### src/rtl/instruction_fetch_unit.sv
// Instruction fetch unit: drives the PC to instruction memory and queues
// {pc, instruction} pairs in a small FIFO toward decode; redirects flush it.
module instruction_fetch_unit #(
    parameter logic [31:0] RESET_PC = 32'h0000_0000,
    parameter int          DEPTH    = 2
) (
    input  logic        clk,
    input  logic        rst_n,
    output logic [31:0] instructionAddress,
    input  logic [31:0] instruction,
    input  logic        redirect_valid,
    input  logic [31:0] redirect_target,
    output logic        out_valid,
    input  logic        out_ready,
    output logic [31:0] out_instruction,
    output logic [31:0] out_pc,
    output logic        misaligned_fault
);

    localparam int PW = $clog2(DEPTH);
    localparam int CW = PW + 1;
    localparam logic [CW-1:0] DEPTH_C = CW'(DEPTH);

    typedef enum logic {
        RUN   = 1'b0,
        FAULT = 1'b1
    } state_t;

    // Handshake: an entry leaves the head on any rising edge where
    // out_valid && out_ready, unless a redirect on that same edge discards it.

    state_t        state, state_next;
    logic [31:0]   pc, pc_next;
    logic [CW-1:0] count, count_next;
    logic [PW-1:0] rd_ptr, rd_ptr_next;
    logic [PW-1:0] wr_ptr, wr_ptr_next;
    logic          push, pop;

    logic [31:0] buf_pc    [DEPTH];
    logic [31:0] buf_instr [DEPTH];

    assign instructionAddress = pc;
    assign out_valid          = (count != '0);
    assign out_pc             = out_valid ? buf_pc[rd_ptr]    : 32'h0;
    assign out_instruction    = out_valid ? buf_instr[rd_ptr] : 32'h0;
    assign misaligned_fault   = (state == FAULT);

    always_comb begin
        pop  = out_valid && out_ready;
        push = (state == RUN) && !redirect_valid && ((count < DEPTH_C) || pop);

        state_next  = state;
        pc_next     = pc;
        count_next  = count;
        rd_ptr_next = rd_ptr;
        wr_ptr_next = wr_ptr;

        if (redirect_valid) begin
            // Flush everything; a misaligned target parks the unit in FAULT
            // until a later aligned redirect.
            pc_next     = redirect_target;
            count_next  = '0;
            rd_ptr_next = '0;
            wr_ptr_next = '0;
            state_next  = (redirect_target[1:0] != 2'b00) ? FAULT : RUN;
        end else begin
            if (push) begin
                pc_next     = pc + 32'd4;
                wr_ptr_next = wr_ptr + PW'(1);
            end
            if (pop) begin
                rd_ptr_next = rd_ptr + PW'(1);
            end
            case ({push, pop})
                2'b10:   count_next = count + CW'(1);
                2'b01:   count_next = count - CW'(1);
                default: count_next = count;
            endcase
        end
    end

    always_ff @(posedge clk or negedge rst_n) begin
        if (!rst_n) begin
            state  <= RUN;
            pc     <= RESET_PC;
            count  <= '0;
            rd_ptr <= '0;
            wr_ptr <= '0;
        end else begin
            state  <= state_next;
            pc     <= pc_next;
            count  <= count_next;
            rd_ptr <= rd_ptr_next;
            wr_ptr <= wr_ptr_next;
        end
    end

    // Payload storage needs no reset; count gates visibility of stale entries.
    always_ff @(posedge clk) begin
        if (push) begin
            buf_pc[wr_ptr]    <= pc;
            buf_instr[wr_ptr] <= instruction;
        end
    end

endmodule

### config.mk
export PLATFORM = ihp-sg13g2
export DESIGN_NAME = instruction_fetch_unit
export DESIGN_NICKNAME = d
export VERILOG_FILES = /design/src/rtl/instruction_fetch_unit.sv
export SDC_FILE = /design/constraint.sdc
export NUM_CORES = 1
export LEC_CHECK = 0
export ABC_AREA = 1
export BUFFER_PORTS_ARGS = -buffer_cell sg13g2_buf_2
export CAP_MARGIN = 20
export CORE_ASPECT_RATIO = 1.2
export CORE_MARGIN = 22
export CORE_UTILIZATION = 40
export CTS_BUF_LIST = sg13g2_buf_8
export DETAILED_ROUTE_END_ITERATION = 7
export SLEW_MARGIN = 5
export SYNTH_ARGS = -nofsm -noshare
export SYNTH_HDL_FRONTEND = slang
export SYNTH_SLANG_ARGS = --single-unit
### constraint.sdc
create_clock -name clk -period 2.8 [get_ports clk]
set_clock_uncertainty 0.1 [all_clocks]
set_input_delay 0.56 -clock clk [delete_from_list [all_inputs] [get_ports clk]]
set_output_delay 0.56 -clock clk [all_outputs]
set_load 0.02 [all_outputs]
Word level (Yosys, flattened, before mapping) --
Memory sizes are Yosys's and may differ from the RTL's. Index checks and enable logic that the tools add are counted.
Operators by class: bitwise operators 1, reduce and logical (&&, ||, !) cells 10, add/sub/neg operators 5, order comparisons 1, equal/unequal tests 2, mux-type cells 13
Operators with widths (count):
- two-way mux 32 bit | 4
- adder 32 x 3 -> 32 bit (second input constant) | 1
- nonzero test 2 bit | 4
- two-way mux 1 bit | 7
- case mux 2 bit (2 select lines) | 1
- logical AND 1 bit | 3
- nonzero test 3 bit | 1
- adder 1 bit (second input constant) | 2
- adder 2 x 1 -> 2 bit (second input constant) | 1
- == test 2 x 1 -> 1 bit (second input constant) | 1
- == test 2 bit (second input constant) | 1
- < comparator 2 bit (second input constant) | 1
- two-way mux 2 bit | 1
- subtractor 2 x 1 -> 2 bit (second input constant) | 1
- zero test 1 bit | 1
- logical OR 1 bit | 1
- inverter 1 bit | 1
Word-level totals: flip-flop bits (word level) 37, word-level logic and storage cells 39, output and inout port bits 98, memories kept 2, bits in writable memories 128, input bits 68
Memories:
- buf_instr | words 2, bits a word 32, read ports 1, clocked after memory_dff 0, write ports 1, line 40 | logic [31:0] buf_instr [DEPTH];
- buf_pc | words 2, bits a word 32, read ports 1, clocked after memory_dff 0, write ports 1, line 39 | logic [31:0] buf_pc [DEPTH];

Logic depth before layout (Yosys ltp) --
Gate-level depths: netlist of the first run.
depth after elaboration 7, depth in mapped cells 14, depth with buffers taken out 14

Worst setup path before layout of the first run --
No wires, ideal clock.
kind flip-flop to flip-flop, start reg pc[2] (netlist: instructionAddress[2]), end reg pc[31] (netlist: instructionAddress[31]), setup time 0.119 ns, stages on the path, launching flop included 15, arrival 2.032 ns, buffers on the path 0, clock period less this slack 2.251 ns, setup slack 0.549 ns, required time 2.581 ns, cells stage by stage dfrbpq_1 > nand2_2 > nor3_2 > nand4_1 > nor3_2 > nand4_1 > nor3_2 > nand4_1 > nor3_2 > nand3_1 > nor3_2 > nand2_2 > nand2_1 > nand3_1 > nand2_1
Between the ends: longest elaborated chain between the ends 3
RTL lines:
- start, declared | line 33 | logic [31:0] pc, pc_next;
- start signal, assigned | line 91 | pc <= pc_next;
- adder 32 x 3 -> 32 bit | line 68 | pc_next = pc + 32'd4;
- two-way mux 32 bit | line 67 | if (push) begin
- two-way mux 32 bit | line 58 | if (redirect_valid) begin
No other way between the ends. The select of a mux whose other input is x is not followed. A chain may end at the register's enable or synchronous reset.

Worst setup path after layout of the first run --
Same ends and word-level chain as after synthesis.

==> flow_metrics.tcl, run 1 <==
set metrics [dict create \
    p_leak_nw 1152 \
    cp-end-kind "register" \
    syn_inst 921 \
    cts_root_buffer "buf_8" \
    fin_setup_tns_ns 0 \
    nWellTaps 0 \
    drt_wl_total_um 29580 \
    max-cap-violations 0 \
    cp.required_ns 2.88 \
    area_growth_pct 27.34 \
    crit_chain "nand2_2 -> nor3_2 -> nand4_1 -> nor3_2 -> nand4_1 -> nor3_2 -> nand4_1 -> buf_2 -> nor3_2 -> nand3_1 -> nor3_2 -> nand2_2 -> nand2_1 -> nand3_1 -> nand2_1" \
    routabilityCongestion 0.5478 \
    synthTopCellsByCount "o21ai_1, nand2_1, dfrbpq_1, inv_1, a21oi_1" \
    grt_usage_pct 7.415 \
    clkSinkCount 165 \
    viasPerCell 5.230 \
    yosysMostFrequentCell "o21ai_1" \
    seq_area_frac_synth_pct 57.27 \
    final.min_clock_period_ns 2.464 \
    peakVddDrop_mv 6.642 \
    yosys-top-cells-area "dfrbpq_1, o21ai_1, nand2_1" \
    cp-start-kind "register" \
    synth_top_flop_cell "dfrbpq_1" \
    powerDensity_nw_per_um2 435.8 \
    cts_max_level 5 \
    cts_resized 0 \
    maxSlewViolCount 0 \
    drtIter0Drc 264 \
    pin_count 166 \
    start_util_pct 40.36 \
    grt_setup_unrepaired "no" \
    cts_tree "built" \
    maxSlewHeadroom_pct 87.59 \
    port_buffers 165 \
    finalHoldViolations 0 \
    fp.dieW_um 215.5 \
    tightestPinTransition_ns 0.3112 \
    grt_pass1_vias 7283 \
    yosys_register_bits 165 \
    drc 0 \
    die_h_um 249.8 \
    n_fill_cell 2057 \
    synth_top_cell_by_area "dfrbpq_1" \
    fmax_mhz 405.8 \
    wire_per_inst_um 22.72 \
    setup_violations 0 \
    syn_area_um2 14120 \
    finalNetCount 1367 \
    diodes 0 \
    clk_pin_slew_ns 0.03 \
    worstPathMaxFanout 4 \
    synth_top_area_share_pct 57.27 \
    grt_first_pass_wirelength_um 46000 \
    clockBufferDepth 3 \
    yosys_warnings 1 \
    postCtsSetupBuffers 0 \
    timing.final.crit_share_pct 88.00 \
    dieArea_um2 53830 \
    failed_checks "max-fanout violations" \
    drv_fanout 1 \
    cts_inserted_buffers 49 \
    syn_area_per_cell_um2 15.33 \
    vias 6809 \
    path_buf_inv 1 \
    grt_antenna_before_repair 0 \
    crit_slowest_cell "nand4_1" \
    cp_slowest_stage_delay_ns 0.28 \
    overflow 0 \
    clk_latency_ns 0.30 \
    place_hpwl_um 23310 \
    cp_common_cell "nor3_2" \
    ant_nets 0 \
    r2r_setup_slack_ns 0.34 \
    drt-pass1-iter-count 4 \
    crit_arrival_ns 2.55 \
    min_path_type "register to register" \
    timing_worst_setup_path_type "register to register" \
    postCtsHoldBufs 0 \
    power_mw 7.834 \
    rows 54 \
    layout-drive-gt1-share_pct 17.59 \
    synth_cell_types 20 \
    status "complete, but fails checks" \
    grt_max_degree 17 \
    core_um2 34980 \
    cp_top_family "simple AND/OR/NAND/NOR gates" \
]
power by group:
group	total, mW	switching (mW)	internal [mW]
Combinational	1.38	0.867	0.513
Sequential	4.47	0.265	4.21
Clock	1.98	0.697	1.28
Total	7.83	1.83	6.00
logic make-up (layout without fill, tap and decap cells):
| kind of cell | after synthesis | count (layout) | synth area share [%] |
|---|---|---|---|
| AO/OA/AOI/OAI | 314 | 314 | 20.57 |
| XOR/XNOR | 7 | 7 | 0.7198 |
| buffers and inverters | 205 | 459 | 8.792 |
| flip-flops | 165 | 165 | 57.27 |
| other | 1 | 128 | 0.05142 |
| AND/OR/NAND/NOR | 229 | 229 | 12.60 |
final timing paths:
path	cells after the start	to	start
worst max-delay path	15	instructionAddress[31]	instructionAddress[2]
worst min register to register	2	buf_instr[1][4]	buf_instr[1][4]
min in group asynchronous	1	instructionAddress[17]	rst_n
worst min-delay path	2	buf_instr[1][4]	buf_instr[1][4]
max in group asynchronous	4	instructionAddress[9]	rst_n
worst max register to register	15	instructionAddress[31]	instructionAddress[2]
layout make-up:
type / count / area, um^2 / area share (%)
Sequential cell: 165 / 8083 / 44.97
Tie cell: 128 / 929.0 / 5.168
Timing Repair Buffer: 260 / 2205 / 12.26
Inverter: 145 / 791.1 / 4.401
Clock inverter: 5 / 27.22 / 0.1514
Clock buffer: 49 / 1156 / 6.430
Multi-Input combinational cell: 550 / 4785 / 26.62
per-layer routing:
| metal | routed length, um | global-route usage (%) | up-vias | share of wire [%] |
|---|---|---|---|---|
| Metal5 | 0 | 0 | - | 0 |
| Metal4 | 347 | 0 | 0 | 1.2 |
| Metal3 | 13630 | 12.42 | 49 | 46 |
| Metal2 | 15600 | 17.77 | 2996 | 53 |
| Metal1 | - | - | 3764 | - |
flip-flops by register name, summed over array words and instances (netlist names):
name	count
buf_instr	64
buf_pc	64
count	2
instructionAddress	32
misaligned_fault	1
rd_ptr	1
wr_ptr	1
stage by stage:
step | hold WS [ns] | cell area [um^2] | std cells | worst slack (ns) | util [%]
after detailed placement | 0.1806 | 16780 | 1246 | 0.3098 | 47.96
after global routing | 0.1957 | 17980 | 1302 | 0.03424 | 51.39
final | 0.1849 | 17980 | 1302 | 0.3359 | 51.39
after floorplan | 0.1679 | 15040 | 1048 | 0.5493 | -
after CTS | 0.1891 | 17960 | 1300 | 0.2826 | 51.34
after global placement | 0.1774 | 16780 | 1246 | 0.3629 | 47.96
layout by cell type (no fill, tap or decap):
| master | count |
|---|---|
| nor2_1 | 15 |
| buf_2 | 171 |
| buf_8 | 49 |
| buf_4 | 1 |
| nand4_1 | 4 |
| and2_1 | 3 |
| inv_1 | 149 |
| a22oi_1 | 28 |
| tiehi | 128 |
| nand3_1 | 20 |
| inv_2 | 1 |
| buf_1 | 88 |
| o21ai_1 | 217 |
| dfrbpq_1 | 165 |
| nand2_2 | 2 |
| nand2b_1 | 1 |
| xnor2_1 | 7 |
| a221oi_1 | 1 |
| a21oi_1 | 68 |
| nand2_1 | 176 |
| nor3_1 | 3 |
| nor3_2 | 5 |
worst reg2reg max path, stage by stage, from the launching register on:
cell and delay, ns:
dfrbpq_1 0.21, nand2_2 0.10, nor3_2 0.15, nand4_1 0.17, nor3_2 0.18, nand4_1 0.28, nor3_2 0.19, nand4_1 0.18
buf_2 0.13, nor3_2 0.09, nand3_1 0.19, nor3_2 0.15, nand2_2 0.08, nand2_1 0.04, nand3_1 0.07, nand2_1 0.04
No activity file was read; power rests on OpenSTA's default activity.
==> run 2: changes to the inputs <==
--- a/config.mk
+++ b/config.mk
@@ -9,7 +9,6 @@
 export BUFFER_PORTS_ARGS = -buffer_cell sg13g2_buf_2
 export CAP_MARGIN = 20
 export CORE_ASPECT_RATIO = 1.2
-export CORE_MARGIN = 22
 export CORE_UTILIZATION = 40
 export CTS_BUF_LIST = sg13g2_buf_8
 export DETAILED_ROUTE_END_ITERATION = 7
==> flow_metrics.tcl, run 2 (synthesis results as in run 1) <==
set metrics [dict create \
    multiInputGateArea_um2 4785 \
    grt_pass1_vias 7193 \
    timing.final.crit_share_pct 87.90 \
    min_path_type "register to register" \
    fmax_mhz 406.3 \
    r2r_start "instructionAddress[2]" \
    pin_count 166 \
    postCtsSetupBuffers 0 \
    clkSinkCount 165 \
    fin_setup_tns_ns 0 \
    worstPathMaxFanout 4 \
    cts_tree "built" \
    timing_worst_setup_path_type "register to register" \
    die_h_um 240.8 \
    p_leak_nw 1147 \
    power_mw 7.858 \
    worst_r2r_endpoint "instructionAddress[31]" \
    grt_setup_unrepaired "no" \
    tightestPinTransition_ns 0.3031 \
    final.min_clock_period_ns 2.461 \
    crit_chain "nand2_2 -> nor3_2 -> nand4_1 -> nor3_2 -> nand4_1 -> nor3_2 -> nand4_1 -> buf_1 -> nor3_2 -> nand3_1 -> nor3_2 -> nand2_2 -> nand2_1 -> nand3_1 -> nand2_1" \
    grt_usage_pct 8.042 \
    drt-metal2-wl_um 16570 \
    final_common_cell "o21ai_1" \
    routed.top_layer "Metal4" \
    mostFrequentLayoutCells "o21ai_1, nand2_1, buf_2" \
    crit_slowest_cell "nand4_1" \
    postCtsHoldBufs 0 \
    grt_first_pass_wirelength_um 46290 \
    grt_max_degree 17 \
    setup_violations 0 \
    overflow 0 \
    drt_wl_total_um 29780 \
    clockBufferDepth 3 \
    cts_resized 0 \
    drc 0 \
    powerDensity_nw_per_um2 435.5 \
    finalNetCount 1376 \
    grt_antenna_before_repair 0 \
    finalHoldViolations 0 \
    dieArea_um2 49720 \
    start_util_pct 40.47 \
    port_buffers 165 \
    clk_latency_ns 0.31 \
    place_hpwl_um 23430 \
    r2r_setup_slack_ns 0.34 \
    rows 54 \
    ant_nets 0 \
    drv_fanout 1 \
    layout-drive-gt1-share_pct 17.39 \
    status "complete, but fails checks" \
    endpoint "instructionAddress[31]" \
    cts_max_level 5 \
    dr_wl_metal3_um 13000 \
    pre_cts_ws_ns 0.3564 \
    final_core_util_pct 51.73 \
    critPathLaunch "instructionAddress[2]" \
    cp.required_ns 2.88 \
    failed_checks "max-fanout violations" \
    cp_common_cell "nor3_2" \
    routabilityCongestion 0.5360 \
    maxSlewViolCount 0 \
    cp-end-kind "register" \
    cp-start-kind "register" \
    diodes 0 \
    viasPerCell 5.214 \
    core_um2 34880 \
    vias 6836 \
    max-cap-violations 0 \
    nWellTaps 0 \
    drt-pass1-iter-count 4 \
    r2r_cells 15 \
    clk_pin_slew_ns 0.03 \
    maxSlewHeadroom_pct 87.91 \
    crit_arrival_ns 2.54 \
    wl_metal4_um 215 \
    n_fill_cell 2040 \
    cts_root_buffer "buf_8" \
    cp_slowest_stage_delay_ns 0.28 \
    drtIter0Drc 297 \
    wire_per_inst_um 22.72 \
    fp.dieW_um 206.5 \
    setup_ws_ns 0.3388 \
    area_growth_pct 27.83 \
    peakVddDrop_mv 15.44 \
    cts_inserted_buffers 49 \
    regArea_um2 8083 \
]
## run 2: changes by cell type in the layout (fill, tap and decap cells not counted), sizes merged
cell,delta
buf,+9
## run 2: where the power goes
part | switching, mW | internal (mW)
Combinational | 0.883 | 0.519
Sequential | 0.264 | 4.21
Clock | 0.699 | 1.28
Total | 1.85 | 6.01
## run 2: critical path: cells and delay by family (launching register included)
| kind | cells | cell delay, ns |
|---|---|---|
| simple gates | 14 | 1.89 |
| buf+inv | 1 | 0.14 |
| flops | 1 | 0.21 |
## run 2: worst min path at each step
stage | startpoint | to | slack, ns | cells after the start
after floorplan | buf_instr[1][0] | buf_instr[1][0] | 0.17 | 2
after global placement | buf_instr[1][13] | buf_instr[1][13] | 0.18 | 2
after detailed placement | buf_instr[1][13] | buf_instr[1][13] | 0.18 | 2
after CTS | buf_instr[1][13] | buf_instr[1][13] | 0.19 | 2
after global routing | buf_pc[1][15] | buf_pc[1][15] | 0.20 | 2
final | buf_instr[1][0] | buf_instr[1][0] | 0.19 | 2
## run 2: metrics by stage
stage	instances	hold slack [ns]	instance area, um^2
after floorplan	1048	0.1679	15040
after global placement	1257	0.1776	16860
after detailed placement	1257	0.1809	16860
after CTS	1311	0.1890	18040
after global routing	1311	0.2013	18040
final	1311	0.1856	18040
## run 2: layout make-up
type                       instances  area share [%]
tie                              128           5.148
inverter                         145           4.384
clock buffer                      49           6.405
timing repair buffer             269           12.60
sequential                       165           44.80
multi-input combinational        550           26.52
clock inverter                     5          0.1508
## run 2: layer usage
| layer | vias to the layer above | global-route usage (%) |
|---|---|---|
| Metal5 | - | 0 |
| Metal4 | 0 | 0 |
| Metal3 | 72 | 12.77 |
| Metal2 | 2976 | 20.08 |
| Metal1 | 3788 | - |
==> run 3: changes to the inputs <==
==> constraint.sdc (replaced) <==
create_clock -name clk -period 2.4 [get_ports clk]
set_clock_uncertainty 0.1 [all_clocks]
set_input_delay 0.48 -clock clk [delete_from_list [all_inputs] [get_ports clk]]
set_output_delay 0.48 -clock clk [all_outputs]
set_load 0.02 [all_outputs]
==> flow_metrics.tcl, run 3 (synthesis results as in run 1) <==
set metrics [dict create \
    status "complete, but fails checks" \
    failed_checks "max-fanout violations" \
    mostFrequentLayoutCells "o21ai_1, nand2_1, buf_2" \
    postCtsHoldBufs 0 \
    path_buf_inv 2 \
    pwr-share-comb_pct 17.7 \
    clk_pin_slew_ns 0.03 \
    dpl_cell_area_um2 16870 \
    maxSlewViolCount 0 \
    final_common_cell "o21ai_1" \
    cp-end-kind "register" \
    cts_inserted_buffers 49 \
    drc 0 \
    vias 6928 \
    r2r_start "instructionAddress[2]" \
    min_path_type "register to register" \
    overflow 0 \
    maxSlewHeadroom_pct 80.98 \
    crit_slowest_cell "dfrbpq_2" \
    max-cap-violations 0 \
    fin_setup_tns_ns 0 \
    r2r_setup_slack_ns 0.15 \
    diodes 0 \
    layout-drive-gt1-share_pct 17.07 \
    peakVddDrop_mv 9.279 \
    cts_tree "built" \
    regArea_um2 8085 \
    worst_r2r_endpoint "instructionAddress[31]" \
    seqPwrFrac_pct 56.9 \
    rows 54 \
    netSwitchingPower_mw 2.147 \
    final.min_clock_period_ns 2.246 \
    multiInputGateArea_um2 4785 \
    switching_share_pct 23.44 \
    crit_chain "nand2_2 -> nor3_2 -> nand4_1 -> nor3_2 -> nand4_1 -> buf_2 -> nor3_2 -> nand4_1 -> buf_2 -> nor3_2 -> nand3_1 -> nor3_2 -> nand2_2 -> nand2_1 -> nand3_1 -> nand2_1" \
    timing_worst_setup_path_type "register to register" \
    start_util_pct 40.47 \
    cp_top_family "simple AND/OR/NAND/NOR gates" \
    finalHoldViolations 0 \
    wire_per_inst_um 22.51 \
    grt_first_pass_wirelength_um 46240 \
    drt-pass1-iter-count 4 \
    clockBufferDepth 3 \
    finalNetCount 1389 \
    nWellTaps 0 \
    clk_latency_ns 0.30 \
    cts_max_level 5 \
    pin_count 166 \
    timing.final.crit_share_pct 93.58 \
    area_growth_pct 28.43 \
    drv_fanout 1 \
    final_area_um2 18130 \
    fmax_mhz 445.2 \
    drtIter0Drc 323 \
    p_int_mw 7.013 \
    cp_common_cell "nor3_2" \
    cp-start-kind "register" \
    crit_cells 16 \
    cts_root_buffer "buf_8" \
    ant_nets 0 \
    crit_arrival_ns 2.33 \
    drt_wl_total_um 29800 \
    port_buffers 165 \
    fp.dieW_um 206.5 \
    grt_antenna_before_repair 0 \
    n_fill_cell 2055 \
    holdPathStages 2 \
    grt_usage_pct 8.040 \
    grt_pass1_vias 7143 \
    grt_max_degree 17 \
    viasPerCell 5.233 \
    clkPwrFrac_pct 25.4 \
    place_hpwl_um 23280 \
    min_to "buf_pc[1][13]" \
    cp.required_ns 2.48 \
    clkSinkCount 165 \
    r2r_cells 16 \
    powerDensity_nw_per_um2 505.3 \
    routabilityCongestion 0.5341 \
    p_leak_nw 1139 \
    setup_violations 0 \
    core_um2 34880 \
    dieArea_um2 49720 \
    min_from "buf_pc[1][13]" \
    cp_slowest_stage_delay_ns 0.20 \
    hold_slack_ns 0.1862 \
    worstPathMaxFanout 4 \
    tightestPinTransition_ns 0.4769 \
    die_h_um 240.8 \
]
run 3: cell types whose count changed in the layout (fill, tap and decap cells not counted):
| cell | before | now |
|---|---|---|
| dfrbpq_1 | 165 | 164 |
| buf_2 | 169 | 167 |
| buf_4 | 2 | 1 |
| dfrbpq_2 | 0 | 1 |
| buf_1 | 98 | 114 |
run 3: timing repair:
action                     4_1_cts  5_1_grt
gates resized for setup          0        1
setup buffers                    0       10
setup endpoints to repair        0        3
run 3: power by group through the flow:
stage	clock network [mW]	registers, mW	logic, mW
after floorplan	0	5.20	1.02
after global placement	0	5.23	1.60
after detailed placement	0	5.25	1.63
after CTS	2.37	5.22	1.64
after global routing	2.49	5.28	1.85
final	2.33	5.21	1.62
run 3: cell type report:
type	count	share of cell area (%)
timing repair buffer	282	13.00
inverter	145	4.363
clock buffer	49	6.375
multi-input combinational	550	26.39
tie	128	5.124
sequential	165	44.60
clock inverter	5	0.1501
run 3: metrics by stage:
step / worst slack (ns) / total power [mW] / cells / utilization, %
final: 0.1541 / 9.161 / 1324 / 51.98
after CTS: 0.1321 / 9.231 / 1314 / 51.75
after global placement: 0.1734 / 6.832 / 1260 / 48.36
after detailed placement: 0.1408 / 6.878 / 1260 / 48.36
after floorplan: 0.1493 / 6.218 / 1048 / -
after global routing: -0.04000 / 9.626 / 1324 / 51.98
run 3: routing by layer:
metal	global-route usage [%]	wire length, um
Metal2	20.04	16300
Metal5	0	1
Metal3	12.80	13180
Metal4	0	320
run 3: tightest hold or removal path, cell delays in order, from the launching register on:
cell,delay [ns]
dfrbpq_1,0.17
nand2_1,0.04
o21ai_1,0.04
run 3: how the worst max path moves through the flow:
stage | start | endpoint | slack (ns)
2_1_floorplan | instructionAddress[2] | instructionAddress[31] | 0.15
6_report | instructionAddress[2] | instructionAddress[31] | 0.15
4_1_cts | instructionAddress[5] | instructionAddress[30] | 0.13
3_3_place_gp | instructionAddress[2] | instructionAddress[31] | 0.17
3_5_place_dp | instructionAddress[2] | instructionAddress[30] | 0.14
5_1_grt | instructionAddress[3] | instructionAddress[31] | -0.04
